**src/rtl/code_lock_pkg.sv**
```systemverilog
// Shared types and helpers for the multi-digit code lock.
package code_lock_pkg;

    typedef enum logic [1:0] {
        ST_ENTRY   = 2'd0,
        ST_OPEN    = 2'd1,
        ST_LOCKOUT = 2'd2
    } lock_state_t;

    // Counter/index width that never collapses to zero bits.
    function automatic int unsigned min1_clog2(input int unsigned n);
        int unsigned w;
        w = $clog2(n);
        return (w < 1) ? 1 : w;
    endfunction

    // Factory code digit i is a walking one modulo the digit width.
    function automatic logic [31:0] default_code(input int unsigned i, input int unsigned code_w);
        return 32'(1) << (i % code_w);
    endfunction

endpackage

```
**src/rtl/lock_timer.sv**
```systemverilog
// Lockout countdown: loadable down-counter with a zero flag.
module lock_timer #(
    parameter int unsigned W = 4
) (
    input  logic         clk,
    input  logic         reset,
    input  logic         load,
    input  logic [W-1:0] load_val,
    input  logic         dec,
    output logic         zero_c
);

    logic [W-1:0] count_q;

    always_ff @(posedge clk) begin
        if (reset) begin
            count_q <= '0;
        end else if (load) begin
            count_q <= load_val;
        end else if (dec && (count_q != '0)) begin
            count_q <= count_q - W'(1);
        end
    end

    assign zero_c = (count_q == '0);

endmodule

```
**src/rtl/code_sequence_lock.sv**
```systemverilog
// Multi-digit code lock with failed-try lockout and in-place reprogramming while open.
module code_sequence_lock
    import code_lock_pkg::*;
#(
    parameter int unsigned CODE_W      = 3,
    parameter int unsigned DIGITS      = 3,
    parameter int unsigned MAX_TRIES   = 3,
    parameter int unsigned LOCKOUT_CYC = 16,
    localparam int unsigned IDX_W      = min1_clog2(DIGITS)
) (
    input  logic              clk,
    input  logic              reset,
    input  logic [CODE_W-1:0] codein,
    input  logic              enter,
    input  logic              program_en,
    input  logic              clear,
    output logic              unlock,
    output logic              error,
    output logic              locked_out,
    output logic              prog_done,
    output logic [IDX_W-1:0]  digit_idx
);

    localparam int unsigned TRIES_W = $clog2(MAX_TRIES + 1);
    localparam int unsigned TIMER_W = min1_clog2(LOCKOUT_CYC);

    lock_state_t        state_q, state_nxt;
    logic [IDX_W-1:0]   idx_q, idx_nxt;
    logic               mism_q, mism_nxt;
    logic [TRIES_W-1:0] tries_q, tries_nxt;
    logic [CODE_W-1:0]  store_q [DIGITS];

    logic store_we;
    logic error_nxt;
    logic prog_done_nxt;
    logic timer_load;
    logic timer_dec;
    logic timer_zero_c;
    logic digit_miss;
    logic last_digit;

    lock_timer #(
        .W (TIMER_W)
    ) u_lock_timer (
        .clk      (clk),
        .reset    (reset),
        .load     (timer_load),
        .load_val (TIMER_W'(LOCKOUT_CYC - 1)),
        .dec      (timer_dec),
        .zero_c   (timer_zero_c)
    );

    always_ff @(posedge clk) begin
        if (reset) begin
            state_q    <= ST_ENTRY;
            idx_q      <= '0;
            mism_q     <= 1'b0;
            tries_q    <= '0;
            unlock     <= 1'b0;
            error      <= 1'b0;
            locked_out <= 1'b0;
            prog_done  <= 1'b0;
            for (int i = 0; i < int'(DIGITS); i++) begin
                store_q[i] <= CODE_W'(default_code(i, CODE_W));
            end
        end else begin
            state_q    <= state_nxt;
            idx_q      <= idx_nxt;
            mism_q     <= mism_nxt;
            tries_q    <= tries_nxt;
            unlock     <= (state_nxt == ST_OPEN);
            error      <= error_nxt;
            locked_out <= (state_nxt == ST_LOCKOUT);
            prog_done  <= prog_done_nxt;
            if (store_we) begin
                store_q[idx_q] <= codein;
            end
        end
    end

    assign digit_idx = idx_q;

    // Every digit is collected before judging so a failure never reveals its position.
    always_comb begin
        state_nxt     = state_q;
        idx_nxt       = idx_q;
        mism_nxt      = mism_q;
        tries_nxt     = tries_q;
        store_we      = 1'b0;
        error_nxt     = 1'b0;
        prog_done_nxt = 1'b0;
        timer_load    = 1'b0;
        timer_dec     = 1'b0;
        digit_miss    = (codein != store_q[idx_q]);
        last_digit    = (idx_q == IDX_W'(DIGITS - 1));

        case (state_q)
            ST_ENTRY: begin
                if (clear) begin
                    idx_nxt  = '0;
                    mism_nxt = 1'b0;
                end else if (enter) begin
                    if (last_digit) begin
                        idx_nxt  = '0;
                        mism_nxt = 1'b0;
                        if (!(mism_q || digit_miss)) begin
                            state_nxt = ST_OPEN;
                            tries_nxt = '0;
                        end else begin
                            error_nxt = 1'b1;
                            if ((32'(tries_q) + 32'd1) == 32'(MAX_TRIES)) begin
                                state_nxt  = ST_LOCKOUT;
                                timer_load = 1'b1;
                                tries_nxt  = '0;
                            end else begin
                                tries_nxt = tries_q + TRIES_W'(1);
                            end
                        end
                    end else begin
                        idx_nxt  = idx_q + IDX_W'(1);
                        mism_nxt = mism_q | digit_miss;
                    end
                end
            end

            ST_OPEN: begin
                if (clear) begin
                    idx_nxt  = '0;
                    mism_nxt = 1'b0;
                end else if (enter) begin
                    if (program_en) begin
                        store_we = 1'b1;
                        if (last_digit) begin
                            idx_nxt       = '0;
                            prog_done_nxt = 1'b1;
                            state_nxt     = ST_ENTRY;
                        end else begin
                            idx_nxt = idx_q + IDX_W'(1);
                        end
                    end else begin
                        state_nxt = ST_ENTRY;
                        idx_nxt   = '0;
                        mism_nxt  = 1'b0;
                    end
                end
            end

            ST_LOCKOUT: begin
                timer_dec = 1'b1;
                if (timer_zero_c) begin
                    state_nxt = ST_ENTRY;
                end
            end

            default: begin
                state_nxt = ST_ENTRY;
                idx_nxt   = '0;
                mism_nxt  = 1'b0;
            end
        endcase
    end

endmodule

```
**config.mk**
```make
export PLATFORM = ihp-sg13g2
export DESIGN_NAME = code_sequence_lock
export DESIGN_NICKNAME = d
export VERILOG_FILES = /design/src/rtl/code_lock_pkg.sv /design/src/rtl/lock_timer.sv /design/src/rtl/code_sequence_lock.sv
export SDC_FILE = /design/constraint.sdc
export NUM_CORES = 1
export LEC_CHECK = 0
export ABC_AREA = 1
export ABC_CLOCK_PERIOD_IN_PS = 1100
export BUFFER_PORTS_ARGS = -buffer_cell sg13g2_buf_2
export CAP_MARGIN = 15
export CORE_MARGIN = 25
export CORE_UTILIZATION = 51
export DETAILED_ROUTE_END_ITERATION = 10
export PLACE_DENSITY = 0.76
export RECOVER_POWER = 25
export SYNTH_ARGS = -nofsm -noshare
export SYNTH_HDL_FRONTEND = slang
export SYNTH_SLANG_ARGS = --single-unit
export TNS_END_PERCENT = 1
```
**constraint.sdc**
```tcl
create_clock -name clk -period 1.1 [get_ports clk]
set_input_delay 0.22 -clock clk [delete_from_list [all_inputs] [get_ports clk]]
set_output_delay 0.22 -clock clk [all_outputs]
set_load 0.02 [all_outputs]
```
# --- Word-level counts from Yosys, hierarchy flattened ---
# Memory sizes are Yosys's and may differ from the RTL's. A register that Yosys moved wholly into a read port is not among the register bits.
# Index checks and enable logic that the tools add are counted.
totals:
  n_memories: 1
  inputBits: 8
  wordCells: 96
  out_inout_bits: 6
  ramBits: 9
  regBits: 15
op_classes:
  reduce_logical: 12
  mux: 52
  bitwise_logic: 8
  n_eq_ne: 10
  add_sub_neg: 4
memory_table:
  columns: ["memory", "depth", "width", "read_ports", "rd_ports_with_merged_regs", "write_ports", "line", "source"]
  rows:
  - ["store_q", 3, 3, 1, 1, 3, "code_sequence_lock.sv:31", "logic [CODE_W-1:0] store_q [DIGITS];"]
ops:
  columns: ["operator", "count"]
  rows:
  - ["2-bit two-way mux", 21]
  - ["1-bit two-way mux", 25]
  - ["2-bit case mux with 3 select lines", 2]
  - ["5-bit OR reduction", 2]
  - ["3-bit != test (second input constant)", 3]
  - ["4-bit two-way mux", 2]
  - ["4-bit AND reduction", 2]
  - ["1-bit inverter", 7]
  - ["2-bit == test (second input constant)", 3]
  - ["2-bit by 1-bit adder with 2-bit output (second input constant)", 2]
  - ["2-bit by 1-bit == test with 1-bit output (second input constant)", 2]
  - ["4-bit logical NOT", 1]
  - ["4-bit nonzero test", 1]
  - ["4-bit by 1-bit subtractor with 4-bit output (second input constant)", 1]
  - ["2-bit by 1-bit adder with 3-bit output (second input constant)", 1]
  - ["3-bit by 2-bit == test with 1-bit output (second input constant)", 1]
  - ["3-bit two-way mux", 1]
  - ["3-bit != test", 1]
  - ["1-bit case mux with 3 select lines", 1]
  - ["3-bit AND reduction", 1]
  - ["3-bit OR reduction", 1]
  - ["2-bit logical NOT", 1]
  - ["2-bit nonzero test", 1]
  - ["1-bit logical AND", 1]
  - ["2 further kinds", 2]

# --- Depth between registers and ports, before layout ---
# Gate-level depths: netlist of the first run.
depth:
  word_depth: 9
  mapped_depth: 10
  mapped_depth_nobuf: 10

# --- Hierarchy ---
# A second synthesis of the first run with hierarchy kept.
unflattened:
  cells_unflattened: 188
  area_unflattened_um2: 2623.5
modules_own_cells:
  columns: ["mod", "area_each_um2", "cells_per_inst", "seq_area_each_um2", "instances"]
  rows:
  - ["code_sequence_lock", 2164.5, 153, 1126.7, 1]
  - ["lock_timer", 459.0, 35, 196.0, 1]

# --- Least setup slack after synthesis of the first run ---
# OpenSTA, ideal clock, no wires.
synth_path:
  path_type: "register to register"
  startpoint: "register (tool-made name)"
  endpoint: "register locked_out"
  required_ns: 0.974
  synth_period_minus_slack_ns: 0.998
  n_path_buf: 0
  arrival_time_ns: 0.872
  path_stages_with_launch: 10
  slack_ns: 0.102
  setup_ns: 0.126
  path_cell_list: "dfrbpq_1 inv_8 nand2_2 nand3_1 nand2_1 nand2_1 nor2b_2 nand2_2 nand3_1 a21oi_1"
synth_lines:
  columns: ["element", "line", "source"]
  rows:
  - ["end signal: assignment", "code_sequence_lock.sv:73", "locked_out <= (state_nxt == ST_LOCKOUT);"]
  - ["end: declaration", "code_sequence_lock.sv:19", "output logic locked_out,"]

==> results.md, run 1 <==
- Outcome: complete, no violations
- Drt drc: 0
- CP max FO: 7
- Compound-Gate Fraction of Synth Area: 11.5%
- CORE AREA: 4410 sq um
- N_taps: 0
- VDD IR-drop max: 8060 uV
- Yosys cell types: 23
- Setup crit start kind: flop
- Total power draw: 1.74 mW
- HP Class: primary input to flop
- Sink Count: 27
- Die area: 14200 sq um
- Xor/xnor cell area share of the yosys netlist: 1.18%
- Gr usage total: 4.41%
- Die Ht: 119 um
- Final hold vios: 0
- Core Util, Final: 69.0%
- Crit path arrival time: 1.18 ns
- Placed Cells: 219
- Slew headroom: 90.4%
- Tightest Pin Transition: 0.241 ns
- TNS Setup: 0 ns
- Hold_buf cts: 0
- Clock buffer depth: 2
- Main combinational cell family by area after synthesis: simple AND/OR/NAND/NOR gates
- Pins Over Slew Limit: 0
- Most common cell after layout, fill and taps aside: nand2_1
- Initial antenna violation count: 0
- Num CTS Buffers: 5
- Placed Area: 2910 sq um
- CTS H-tree lvls: 2
- Share of cells above drive strength 1: 18.4%
- Setup crit end kind: flop
- # diodes: 0
- Initial Utilization: 55.6%
- Maximum clock rate: 0.918 GHz
- CTS tree: built
- Most frequent cells in the layout: 29 x nand2_1, 27 x tiehi, 25 x dfrbpq_1
- Fin worst setup slack: 0.0103 ns
- Post-synthesis mux area share: 0%
- RSZ-0062 raised after global routing: yes
- Drt wl/cell: 18.5 um
- Yosys reg bits: 27
- Seq/Total Area, Yosys: 53.9%
- Syn Area/Cell: 15.1 sq um
- Drt pass-1 iters: 4
- Total of max-cap violations: 0
- DPL Wire Length: 3.36 mm
- Routed Antenna Nets: 0
- Vias post-DR: 1205
- RePlAce Congestion: 0.485
- Post-Layout Cell Count: 228
- Number of buffers added on ports: 13
- Critical path class: flop to flop
- Initial DRC count: 62
- Io pins: 14
- Syn. warnings: 1
- Pleak: 94.8 nW
- Post-synth top flop: dfrbpq_1
- Worst hold slack: 0.273 ns
- Fillcell total: 239
- Via density: 5.29
- Minimum clock period: 1.09 ns
- Fin crit share: 99.1%
- Post-Syn Area: 2450 sq um
- Row count: 17
- Clock root cell: buf_2
- Syn-to-layout area delta: 24.0%
- Die Wd: 119 um
- Fin nets: 237
- Pwr Density: 573 nW/um^2
- Req. time, crit path: 1.19 ns
- DRT Wirelength: 4.22 mm
- Global-route wire length before repair: 7.00 mm
- Final setup viols: 0
- GR Overflow Total: 0
- Pre-CTS WS: -0.0610 ns
- Clk Latency, worst-skew pair: 0.21 ns
- Simple-gate share of the synthesized area: 27.1%
- Final instance area: 3040 sq um
- Largest net degree at the start of global routing: 9
- Vias in the first global route: 1243
- Synth Instances: 162
- Max-fanout violation count: 0
- Clk_skew: 0.00691 ns
- Clk pin slew, worst setup/hold paths: 0.08 ns
-- timing repair --
item,in CTS,in global routing
setup buffers,1,2
resized for setup,0,14
endpoints found under the setup margin,5,18
pin swaps,0,3
gates cloned,0,0
-- state kept, by name, indices dropped and copies added (netlist names), named ones only --
signal	flops
error	1
locked_out	1
store_q	12
state_q	1
prog_done	1
mism_q	1
u_lock_timer.count_q	4
tries_q	2
digit_idx	2
-- cell type report --
type	count	area (sq um)	area share, %
Tie cell	27	196	6.44
Inverter	23	140	4.59
Clock buffer	5	45.4	1.49
Clock inverter	1	5.44	0.179
Timing Repair Buffer	35	298	9.78
Sequential cell	27	1330	43.6
Multi-Input combinational cell	110	1030	33.9
-- worst paths after layout --
path | start | to | slack (ns) | cells past startpoint
worst max-delay path | flop | u_lock_timer.count_q[3]$_SDFFE_PP0P_ | 0.01 | 11
worst min-delay path | enter | state_q[0]$_SDFF_PP0_ | 0.27 | 4
worst max register to register | flop | u_lock_timer.count_q[3]$_SDFFE_PP0P_ | 0.01 | 11
worst min register to register | store_q[3][0]$_DFFE_PP_ | store_q[3][0]$_DFFE_PP_ | 0.30 | 2
-- power breakdown --
| group | internal [mW] | switching [mW] | total (mW) |
|---|---|---|---|
| clock network | 0.0943 | 0.193 | 0.288 |
| logic | 0.0501 | 0.0829 | 0.133 |
| registers | 1.31 | 0.00869 | 1.32 |
-- cells by family (layout without fill, tap and decap cells) --
group           Yosys count  after routing
simple gates             78             78
buf+inv                  24             64
xor+xnor                  2              2
other cells               1             27
flops                    27             27
compound gates           30             30
-- worst max-delay path, cell delays in order, from the launching register on --
cell	delay, ns
dfrbpq_2	0.21
buf_8	0.08
inv_8	0.03
nand2_2	0.03
nand3_1	0.09
nand3_1	0.08
nand2_2	0.06
nor2_2	0.07
nand2_2	0.08
nand3_1	0.05
buf_4	0.11
a21oi_2	0.07
-- cells in the mapped netlist, types with 3 or more instances --
cell type | n | area (sq um)
nor3_1 | 4 | 36.3
nor2_1 | 8 | 58.1
nand3_1 | 19 | 172
a22oi_1 | 3 | 32.5
nand2_2 | 4 | 43.5
o21ai_1 | 13 | 118
a21oi_1 | 13 | 118
nand2_1 | 34 | 247
dfrbpq_1 | 27 | 1320
inv_1 | 21 | 114
-- per-layer routing --
metal / vias up / global-route usage [%] / wire length [um]
Metal3: 24 / 7.09 / 1850
Metal2: 522 / 11.0 / 2250
Metal5: - / 0 / 0
Metal4: 0 / 0 / 124
Metal1: 659 / - / -
Power figures use the tool's default switching activity.
==> run 2, diff against run 1 <==
--- a/config.mk
+++ b/config.mk
@@ -5,14 +5,14 @@
 export SDC_FILE = /design/constraint.sdc
 export NUM_CORES = 1
 export LEC_CHECK = 0
-export ABC_AREA = 1
+export ABC_AREA = 0
 export ABC_CLOCK_PERIOD_IN_PS = 1100
 export BUFFER_PORTS_ARGS = -buffer_cell sg13g2_buf_2
 export CAP_MARGIN = 15
 export CORE_MARGIN = 25
 export CORE_UTILIZATION = 51
 export DETAILED_ROUTE_END_ITERATION = 10
-export PLACE_DENSITY = 0.76
+export PLACE_DENSITY = 0.84
 export RECOVER_POWER = 25
 export SYNTH_ARGS = -nofsm -noshare
 export SYNTH_HDL_FRONTEND = slang
==> run 2 against run 1 <==
The flow now finishes with violations (setup timing); clock skew increased by 0.0059 ns; clock power is 4% higher; cell count fell by 18%; die area shrank 1.3%; register-to-register slack got worse by 0.08 ns; critical path depth is 5 lower; first-iteration DRC count grew 55%; design area down 5.4%; total power shrank 3.1%; critical path type unchanged; largest cell class unchanged.
==> results.md, run 2 <==
- Outcome: complete, but fails checks
- Failing checks: setup timing
- Vias in the first global route: 1079 (-13%)
- Synth top area share: 55.1% (+1.2 points)
- Clock buffer depth: 2 (unchanged)
- Die Ht: 119 um (-0.63%)
- Total of max-cap violations: 0 (unchanged)
- Global-route wire length before repair: 6.42 mm (-8.2%)
- N_taps: 0 (unchanged)
- Crit-path max cell delay: 0.24 ns (+0.03 ns)
- Routed Antenna Nets: 0 (unchanged)
- Worst hold slack: 0.199 ns (-0.0744 ns)
- Initial antenna violation count: 0 (unchanged)
- Clock root cell: buf_2
- DRT Wirelength: 3.91 mm (-7.4%)
- R2r worst-path depth: 6 (-5)
- Row count: 17 (unchanged)
- Clk pin slew, worst setup/hold paths: 0.08 ns (about the same)
- Drt wl/cell: 20.8 um (+12%)
- Syn. warnings: 1 (unchanged)
- Fin nets: 196 (-17%)
- DPL Wire Length: 3.16 mm (-5.9%)
- Seq/Total Area, Yosys: 55.1% (+1.2 points)
- Wire length on Metal4: 31 um (-75%)
- Crit path arrival time: 1.26 ns (+0.08 ns)
- Post-Layout Cell Count: 188 (-18%)
- Io pins: 14 (unchanged)
- Reg2reg end: tries_q[1]$_SDFFE_PP0P_
- Die Wd: 119 um (-0.63%)
- Fin crit share: 106% (+7.1 points)
- WL Metal2: 2.31 mm (+2.9%)
- Sink Count: 27 (unchanged)
- Req. time, crit path: 1.20 ns (about the same)
- Fin worst setup slack: -0.0682 ns (-0.0785 ns)
- Slew headroom: 91.8% (+1.4 points)
- Synth top area cells: dfrbpq_1 55%, mux4_1 4.8%, mux2_1 4.5%
- Post-synth top flop: dfrbpq_1
- # diodes: 0 (unchanged)
- RePlAce Congestion: 0.481 (-0.87%)
- Pwr Density: 587 nW/um^2 (+2.5%)
- CTS tree: built
- Drt pass-1 iters: 4 (unchanged)
- Pleak: 105 nW (+11%)
- Yosys reg bits: 27 (unchanged)
- Syn Area/Cell: 18.3 sq um (+21%)
- Post-CTS Setup Bufs: 0 (-1)
- Largest net degree at the start of global routing: 9 (unchanged)
- Hold_buf cts: 0 (unchanged)
- Leading cell type by number of instances after synthesis: dfrbpq_1
- HP Class: primary input to flop
- Gr usage total: 4.18% (-0.23 points)
- Routed wl Metal3: 1.57 mm (-15%)
- Initial Utilization: 54.8% (-0.81 points)
- Most common cell after layout, fill and taps aside: tiehi
- GR Overflow Total: 0 (unchanged)
- Yosys top cell by area: dfrbpq_1
- Clk Latency, worst-skew pair: 0.21 ns (about the same)
- Max FFs per register: 12 (unchanged)
- Maximum clock rate: 0.856 GHz (-6.7%)
- Drt drc: 0 (unchanged)
- Final hold vios: 0 (unchanged)
- Num CTS Buffers: 5 (unchanged)
- Largest regs: store_q x12, u_lock_timer.count_q x4
- Setup crit start kind: flop
- Top post-synthesis cells by count: 27 x dfrbpq_1, 11 x o21ai_1, 10 x nor2_1, 9 x inv_1, 9 x nor3_1
- Tightest Pin Transition: 0.205 ns (-0.0355 ns)
- CP endpoint: tries_q[1]$_SDFFE_PP0P_
- Pins Over Slew Limit: 0 (unchanged)
- Yosys cell types: 28 (+22%)
- Most frequent cells in the layout: 27 x tiehi, 23 x dfrbpq_1, 17 x buf_2
- Minimum clock period: 1.17 ns (+0.0785 ns)
- Clk_skew: 0.0128 ns (+0.00591 ns)
- CP max FO: 5 (-2)
- Via density: 5.58 (+5.6%)
- Number of buffers added on ports: 13 (unchanged)
- CP max-delay cell: dfrbpq_2
- Critical path class: flop to flop
- Initial DRC count: 96 (+55%)
- Max-fanout violation count: 0 (unchanged)
- VDD IR-drop max: 10100 uV (+26%)
- Largest register by flop count: store_q
- Register-to-register setup slack: -0.07 ns (-0.08 ns)
- RSZ-0062 raised after global routing: yes
- Die area: 14100 sq um (-1.3%)
- Share of cells above drive strength 1: 17.0% (-1.4 points)
- Final setup viols: 9 (+9)
- Setup crit end kind: flop
- Syn-to-layout area delta: 19.9%
- Vias post-DR: 1049 (-13%)
- Post-Syn Area: 2400 sq um (-2.1%)
- CTS H-tree lvls: 2 (unchanged)
- Synth Instances: 131 (-19%)
- CORE AREA: 4380 sq um (-0.70%)
- Placed Cells: 181 (-17%)
- Worst-path cell chain: mux4_1 -> xor2_1 -> or4_1 -> buf_2 -> a22oi_1 -> nor2_1
-- run 2: cell count changes after synthesis, sizes merged, moves of 2 or more --
cell / before / now
nand2b: 1 / 6
nor3: 4 / 10
mux4: 0 / 3
inv: 23 / 9
o21ai: 13 / 11
nand3: 19 / 1
nor2: 10 / 12
buf: 1 / 3
nor2b: 2 / 7
a21oi: 13 / 8
mux2: 0 / 6
nand2: 38 / 8
or2: 0 / 3
xor2: 0 / 2
-- run 2: logic make-up (layout without fill, tap and decap cells) --
| family | after synthesis | in the layout | synth area share (%) |
|---|---|---|---|
| flip-flops | 27 | 27 | 55.1 |
| AO/OA/AOI/OAI | 23 | 23 | 8.99 |
| buffers and inverters | 12 | 43 | 3.02 |
| other | 1 | 27 | 0.302 |
| XOR/XNOR | 3 | 3 | 1.81 |
| multiplexers | 9 | 9 | 9.30 |
| AND/OR/NAND/NOR | 56 | 56 | 21.5 |
-- run 2: final cells by class --
class	count	area, sq um
fillers	219	1500
flip-flops and latches	27	1330
multi-input cells	91	1010
repair buffers	27	232
tie cells	27	196
clock buffers	6	52.6
inverters	9	49.0
clock inverters	1	5.44
-- run 2: power by group --
part           total [mW]  switching, mW  internal [mW]
combinational      0.0794         0.0461         0.0333
sequential           1.31        0.00453           1.31
clock               0.300          0.196          0.104
total                1.69          0.246           1.44
-- run 2: metal layers --
metal | GRT usage (%) | vias up | part of all wire, %
Metal3 | 6.15 | 10 | 40
Metal2 | 11.2 | 475 | 59
Metal1 | - | 564 | -
Metal4 | 0 | 0 | 0.79
Metal5 | 0 | - | 0
-- run 2: worst min path at each step --
stage	startpoint	end	slack [ns]	cells after the start
final	codein[1]	store_q[0][1]$_SDFFCE_PN0P_	0.20	3
after global routing	codein[0]	store_q[2][0]$_SDFFCE_PN0P_	0.19	3
after CTS	codein[0]	store_q[2][0]$_SDFFCE_PN0P_	0.19	3
after detailed placement	mism_q$_SDFFE_PP0P_	mism_q$_SDFFE_PP0P_	0.31	2
after global placement	store_q[0][1]$_SDFFCE_PN0P_	store_q[0][1]$_SDFFCE_PN0P_	0.29	2
after floorplan	mism_q$_SDFFE_PP0P_	mism_q$_SDFFE_PP0P_	0.27	2
-- run 2: critical path, delay by kind of cell, from the launching register on --
| kind | cells | cell delay [ns] |
|---|---|---|
| AO/OA/AOI/OAI | 1 | 0.09 |
| buffers and inverters | 1 | 0.11 |
| AND/OR/NAND/NOR | 2 | 0.28 |
| multiplexers | 1 | 0.24 |
| flip-flops | 1 | 0.24 |
| XOR/XNOR | 1 | 0.10 |
-- run 2: repair_timing --
item,4_1_cts,5_1_grt
pin swaps,2,1
resized for setup,1,6
endpoints found under the setup margin,10,22
-- run 2: per-stage QoR --
stage	area [sq um]	TNS [ns]	util, %	setup slack, ns	power (mW)
global placement	2800	-0.0309	64.0	-0.0148	1.41
detailed placement	2800	-0.260	64.0	-0.0706	1.42
global route	2880	-0.957	65.7	-0.141	1.74
floorplan	2590	0	-	0.0000713	1.39
CTS	2860	-0.219	65.4	-0.0642	1.70
finish	2880	-0.218	65.7	-0.0682	1.69
==> run 3, diff against run 2 <==
--- a/config.mk
+++ b/config.mk
@@ -10,11 +10,12 @@
 export BUFFER_PORTS_ARGS = -buffer_cell sg13g2_buf_2
 export CAP_MARGIN = 15
 export CORE_MARGIN = 25
-export CORE_UTILIZATION = 51
+export CORE_UTILIZATION = 52
 export DETAILED_ROUTE_END_ITERATION = 10
 export PLACE_DENSITY = 0.84
 export RECOVER_POWER = 25
 export SYNTH_ARGS = -nofsm -noshare
 export SYNTH_HDL_FRONTEND = slang
+export SYNTH_HIERARCHICAL = 1
 export SYNTH_SLANG_ARGS = --single-unit
 export TNS_END_PERCENT = 1
==> constraint.sdc (replaced) <==
create_clock -name clk -period 1.1 [get_ports clk]
set_input_delay 0.22 -clock clk [delete_from_list [all_inputs] [get_ports clk]]
set_output_delay 0.22 -clock clk [all_outputs]
set_load 0.1 [all_outputs]
==> run 3 against run 2 <==
The run still ends with setup timing unresolved; combinational power rose by 35%; via count up 24%; routed wire length up 23%; critical endpoint is now u_lock_timer/count_q[1]$_SDFFE_PP0P_; clock-buffer cell count increased by 1; design area is 17% higher; worst hold slack improved by 0.11 ns; flip-flop and latch count unchanged; clock power is 35% higher.
==> results.md, run 3 <==
- HP Class: flop to flop
- Crit-path max cell delay: 0.22 ns (-0.02 ns)
- N_taps: 0 (unchanged)
- Largest net degree at the start of global routing: 9 (unchanged)
- VDD IR-drop max: 4010 uV (-60%)
- TNS Setup: -1.66 ns (-1.44 ns)
- R2r worst-path depth: 8 (+2)
- Io pins: 14 (unchanged)
- Share of cells above drive strength 1: 14.8% (-2.2 points)
- Minimum clock period: 1.31 ns (+0.138 ns)
- Fillcell total: 224 (+2.3%)
- Worst hold path stage count: 2 (-1)
- Die Ht: 121 um (+1.6%)
- Drt wl/cell: 20.4 um (-2.0%)
- DRT Wirelength: 4.81 mm (+23%)
- Setup crit start kind: flop
- Hold_sp: mism_q$_SDFFE_PP0P_
- Largest register by flop count: store_q
- CP max-delay cell: dfrbpq_2
- RePlAce Congestion: 0.475 (-1.3%)
- Fin nets: 243 (+24%)
- Die area: 14500 sq um (+3.2%)
- Synth top area share: 51.2% (-3.9 points)
- Pins Over Slew Limit: 0 (unchanged)
- Crit path arrival time: 1.36 ns (+0.10 ns)
- Sink Count: 27 (unchanged)
- Clk_skew: 0.00690 ns (-0.00593 ns)
- Failing checks: setup timing
- Clk Latency, worst-skew pair: 0.20 ns (about the same)
- Outcome: complete, but fails checks
- Sequential Power Share: 72.0% (-5.5 points)
- Synth top area cells: dfrbpq_1 51%, mux2_1 7.7%, o21ai_1 6.3%
- Drt pass-1 iters: 4 (unchanged)
- Syn. warnings: 4 (+3)
- Num CTS Buffers: 5 (unchanged)
- Gr usage total: 4.92% (+0.74 points)
- Row count: 18 (+1)
- Pwr Density: 546 nW/um^2 (-7.0%)
- RSZ-0062 raised after global routing: yes
- Most common cell after layout, fill and taps aside: buf_1
- Yosys top cell by area: dfrbpq_1
- Worst-path cell chain: mux2_1 -> mux2_1 -> o21ai_1 -> o21ai_1 -> nor3_2 -> buf_2 -> a21oi_1 -> a221oi_1
- Syn Area/Cell: 17.8 sq um (-2.7%)
- Register-to-register setup slack: -0.21 ns (-0.14 ns)
- CTS H-tree lvls: 2 (unchanged)
- Maximum clock rate: 0.766 GHz (-11%)
- Req. time, crit path: 1.15 ns (-0.05 ns)
- Fin crit share: 119% (+13 points)
- Most frequent cells in the layout: 41 x buf_1, 31 x tiehi, 22 x dfrbpq_1
- Final hold vios: 0 (unchanged)
- Final setup viols: 19 (+10)
- Gate power share: 5.9% (+1.2 points)
- Synth Instances: 145 (+11%)
- Reg2reg end: u_lock_timer/count_q[1]$_SDFFE_PP0P_
- Clock power frac: 22.1% (+4.3 points)
- Kind of cell adding the most delay to the critical path: compound AO/OA/AOI/OAI gates
- Routed Antenna Nets: 0 (unchanged)
- Initial antenna violation count: 0 (unchanged)
- Vias post-DR: 1304 (+24%)
- Yosys cell types: 25 (-11%)
- Post-Syn Area: 2590 sq um (+7.7%)
- Fin worst setup slack: -0.206 ns (-0.138 ns)
- Clk pin slew, worst setup/hold paths: 0.05 ns (-0.03 ns)
- Max FFs per register: 12 (unchanged)
- Initial DRC count: 78 (-19%)
- Largest regs: store_q x12, u_lock_timer/count_q x4
- Global-route wire length before repair: 7.80 mm (+21%)
- Setup crit end kind: flop
- DPL Wire Length: 3.90 mm (+23%)
- Hold_buf cts: 0 (unchanged)
- Syn-to-layout area delta: 29.8%
- CORE AREA: 4740 sq um (+8.1%)
- Post-Layout Cell Count: 236 (+26%)
- Buf+Inv Stages, Crit Path: 1 (unchanged)
- Yosys reg bits: 27 (unchanged)
- Die Wd: 121 um (+1.6%)
- Clock root cell: buf_4
- Pleak: 104 nW (-1.5%)
- Number of buffers added on ports: 13 (unchanged)
- Via density: 5.53 (-0.97%)
- Placed Cells: 222 (+23%)
- Max-fanout violation count: 0 (unchanged)
- Placed Area: 3200 sq um (+14%)
- # diodes: 0 (unchanged)
- Leading cell type by number of instances after synthesis: dfrbpq_1
- Clock buffer depth: 2 (unchanged)
- Sw Ratio: 15.4% (+0.85 points)
- Seq/Total Area, Yosys: 51.2% (-3.9 points)
- Post-synth top flop: dfrbpq_1
- Top post-synthesis cells by count: 27 x dfrbpq_1, 18 x o21ai_1, 13 x nor2b_1, 11 x inv_1, 11 x mux2_1
- Critical path class: flop to flop
- Vias in the first global route: 1307 (+21%)
- CP max FO: 5 (unchanged)
- NetSw: 0.283 mW (+15%)
- Tightest Pin Transition: 0.425 ns (+0.220 ns)
- Int Pwr: 1.55 mW (+7.4%)
- Drt drc: 0 (unchanged)
- Final instance area: 3360 sq um (+17%)
- Slew headroom: 83.0% (-8.8 points)
- CTS tree: built
- Worst Hold End: mism_q$_SDFFE_PP0P_
- GR Overflow Total: 0 (unchanged)
- Initial Utilization: 54.6% (-0.21 points)
- Total of max-cap violations: 0 (unchanged)
run 3: cell count changes after synthesis, sizes merged, moves of 4 or more:
| cell | before | now |
|---|---|---|
| o21ai | 11 | 18 |
| nor2b | 7 | 13 |
| mux2 | 6 | 11 |
| nor3 | 10 | 5 |
| nand2 | 8 | 4 |
| nand3b | 1 | 5 |
run 3: final cells by class:
type	instances	area (sq um)	share of cell area [%]
Multi-Input combinational cell	103	1200	35.7
Tie cell	31	225	6.70
Sequential cell	27	1330	39.7
Timing Repair Buffer	56	448	13.4
Clock inverter	1	5.44	0.162
Inverter	11	59.9	1.78
Clock buffer	7	87.1	2.59
run 3: power by group through the flow:
stage / registers (mW) / logic (mW) / clock network [mW]
3_3_place_gp: 1.34 / 0.0975 / 0
5_1_grt: 1.32 / 0.119 / 0.452
4_1_cts: 1.32 / 0.103 / 0.415
3_5_place_dp: 1.34 / 0.101 / 0
6_report: 1.32 / 0.107 / 0.405
2_1_floorplan: 1.35 / 0.0528 / 0
run 3: worst min-delay path: stages, from the launching register on:
cell and delay, ns:
dfrbpq_1 0.19, nand3b_1 0.05, o21ai_1 0.04
run 3: what timing repair did:
item                                    CTS  global route
setup buffers                             5             1
endpoints found under the setup margin    7            16
pin swaps                                 3             4
gates cloned                              0             0
endpoints found under the hold margin     0             0
gates resized for setup                   5             5
run 3: kinds of logic (layout without fill, tap and decap cells):
family                    count (synthesis)  count (layout)  synth area share (%)
xor gates and xnor gates                  2               2                  1.12
DFF                                      27              27                  51.2
AOI/OAI and AO/OA                        29              29                  10.7
buffers and inverters                    13              75                  2.88
muxes                                    13              13                  10.7
other                                     2              31                 0.561
and+or+nand+nor                          59              59                  22.9
run 3: worst max path at each step:
stage	slack (ns)	startpoint	cells past startpoint	endpoint
2_1_floorplan	-0.33	flop	8	u_lock_timer/count_q[2]$_SDFFE_PP0P_
3_3_place_gp	-0.18	flop	8	u_lock_timer/count_q[1]$_SDFFE_PP0P_
3_5_place_dp	-0.24	flop	9	u_lock_timer/count_q[3]$_SDFFE_PP0P_
4_1_cts	-0.21	flop	8	u_lock_timer/count_q[1]$_SDFFE_PP0P_
5_1_grt	-0.31	flop	8	u_lock_timer/count_q[1]$_SDFFE_PP0P_
6_report	-0.21	flop	8	u_lock_timer/count_q[1]$_SDFFE_PP0P_
run 3: through the flow:
| stage | hold slack, ns | total power, mW | worst slack [ns] | util, % |
|---|---|---|---|---|
| floorplan | 0.272 | 1.40 | -0.335 | - |
| global placement | 0.285 | 1.44 | -0.180 | 67.5 |
| detailed placement | 0.295 | 1.44 | -0.240 | 67.5 |
| CTS | 0.306 | 1.84 | -0.208 | 70.5 |
| global route | 0.302 | 1.89 | -0.309 | 70.9 |
| finish | 0.307 | 1.83 | -0.206 | 70.9 |
run 3: layer usage:
layer	wire length, um	global-route usage, %
Metal2	2810	13.7
Metal5	0	0
Metal3	1770	6.64
Metal4	235	0.264
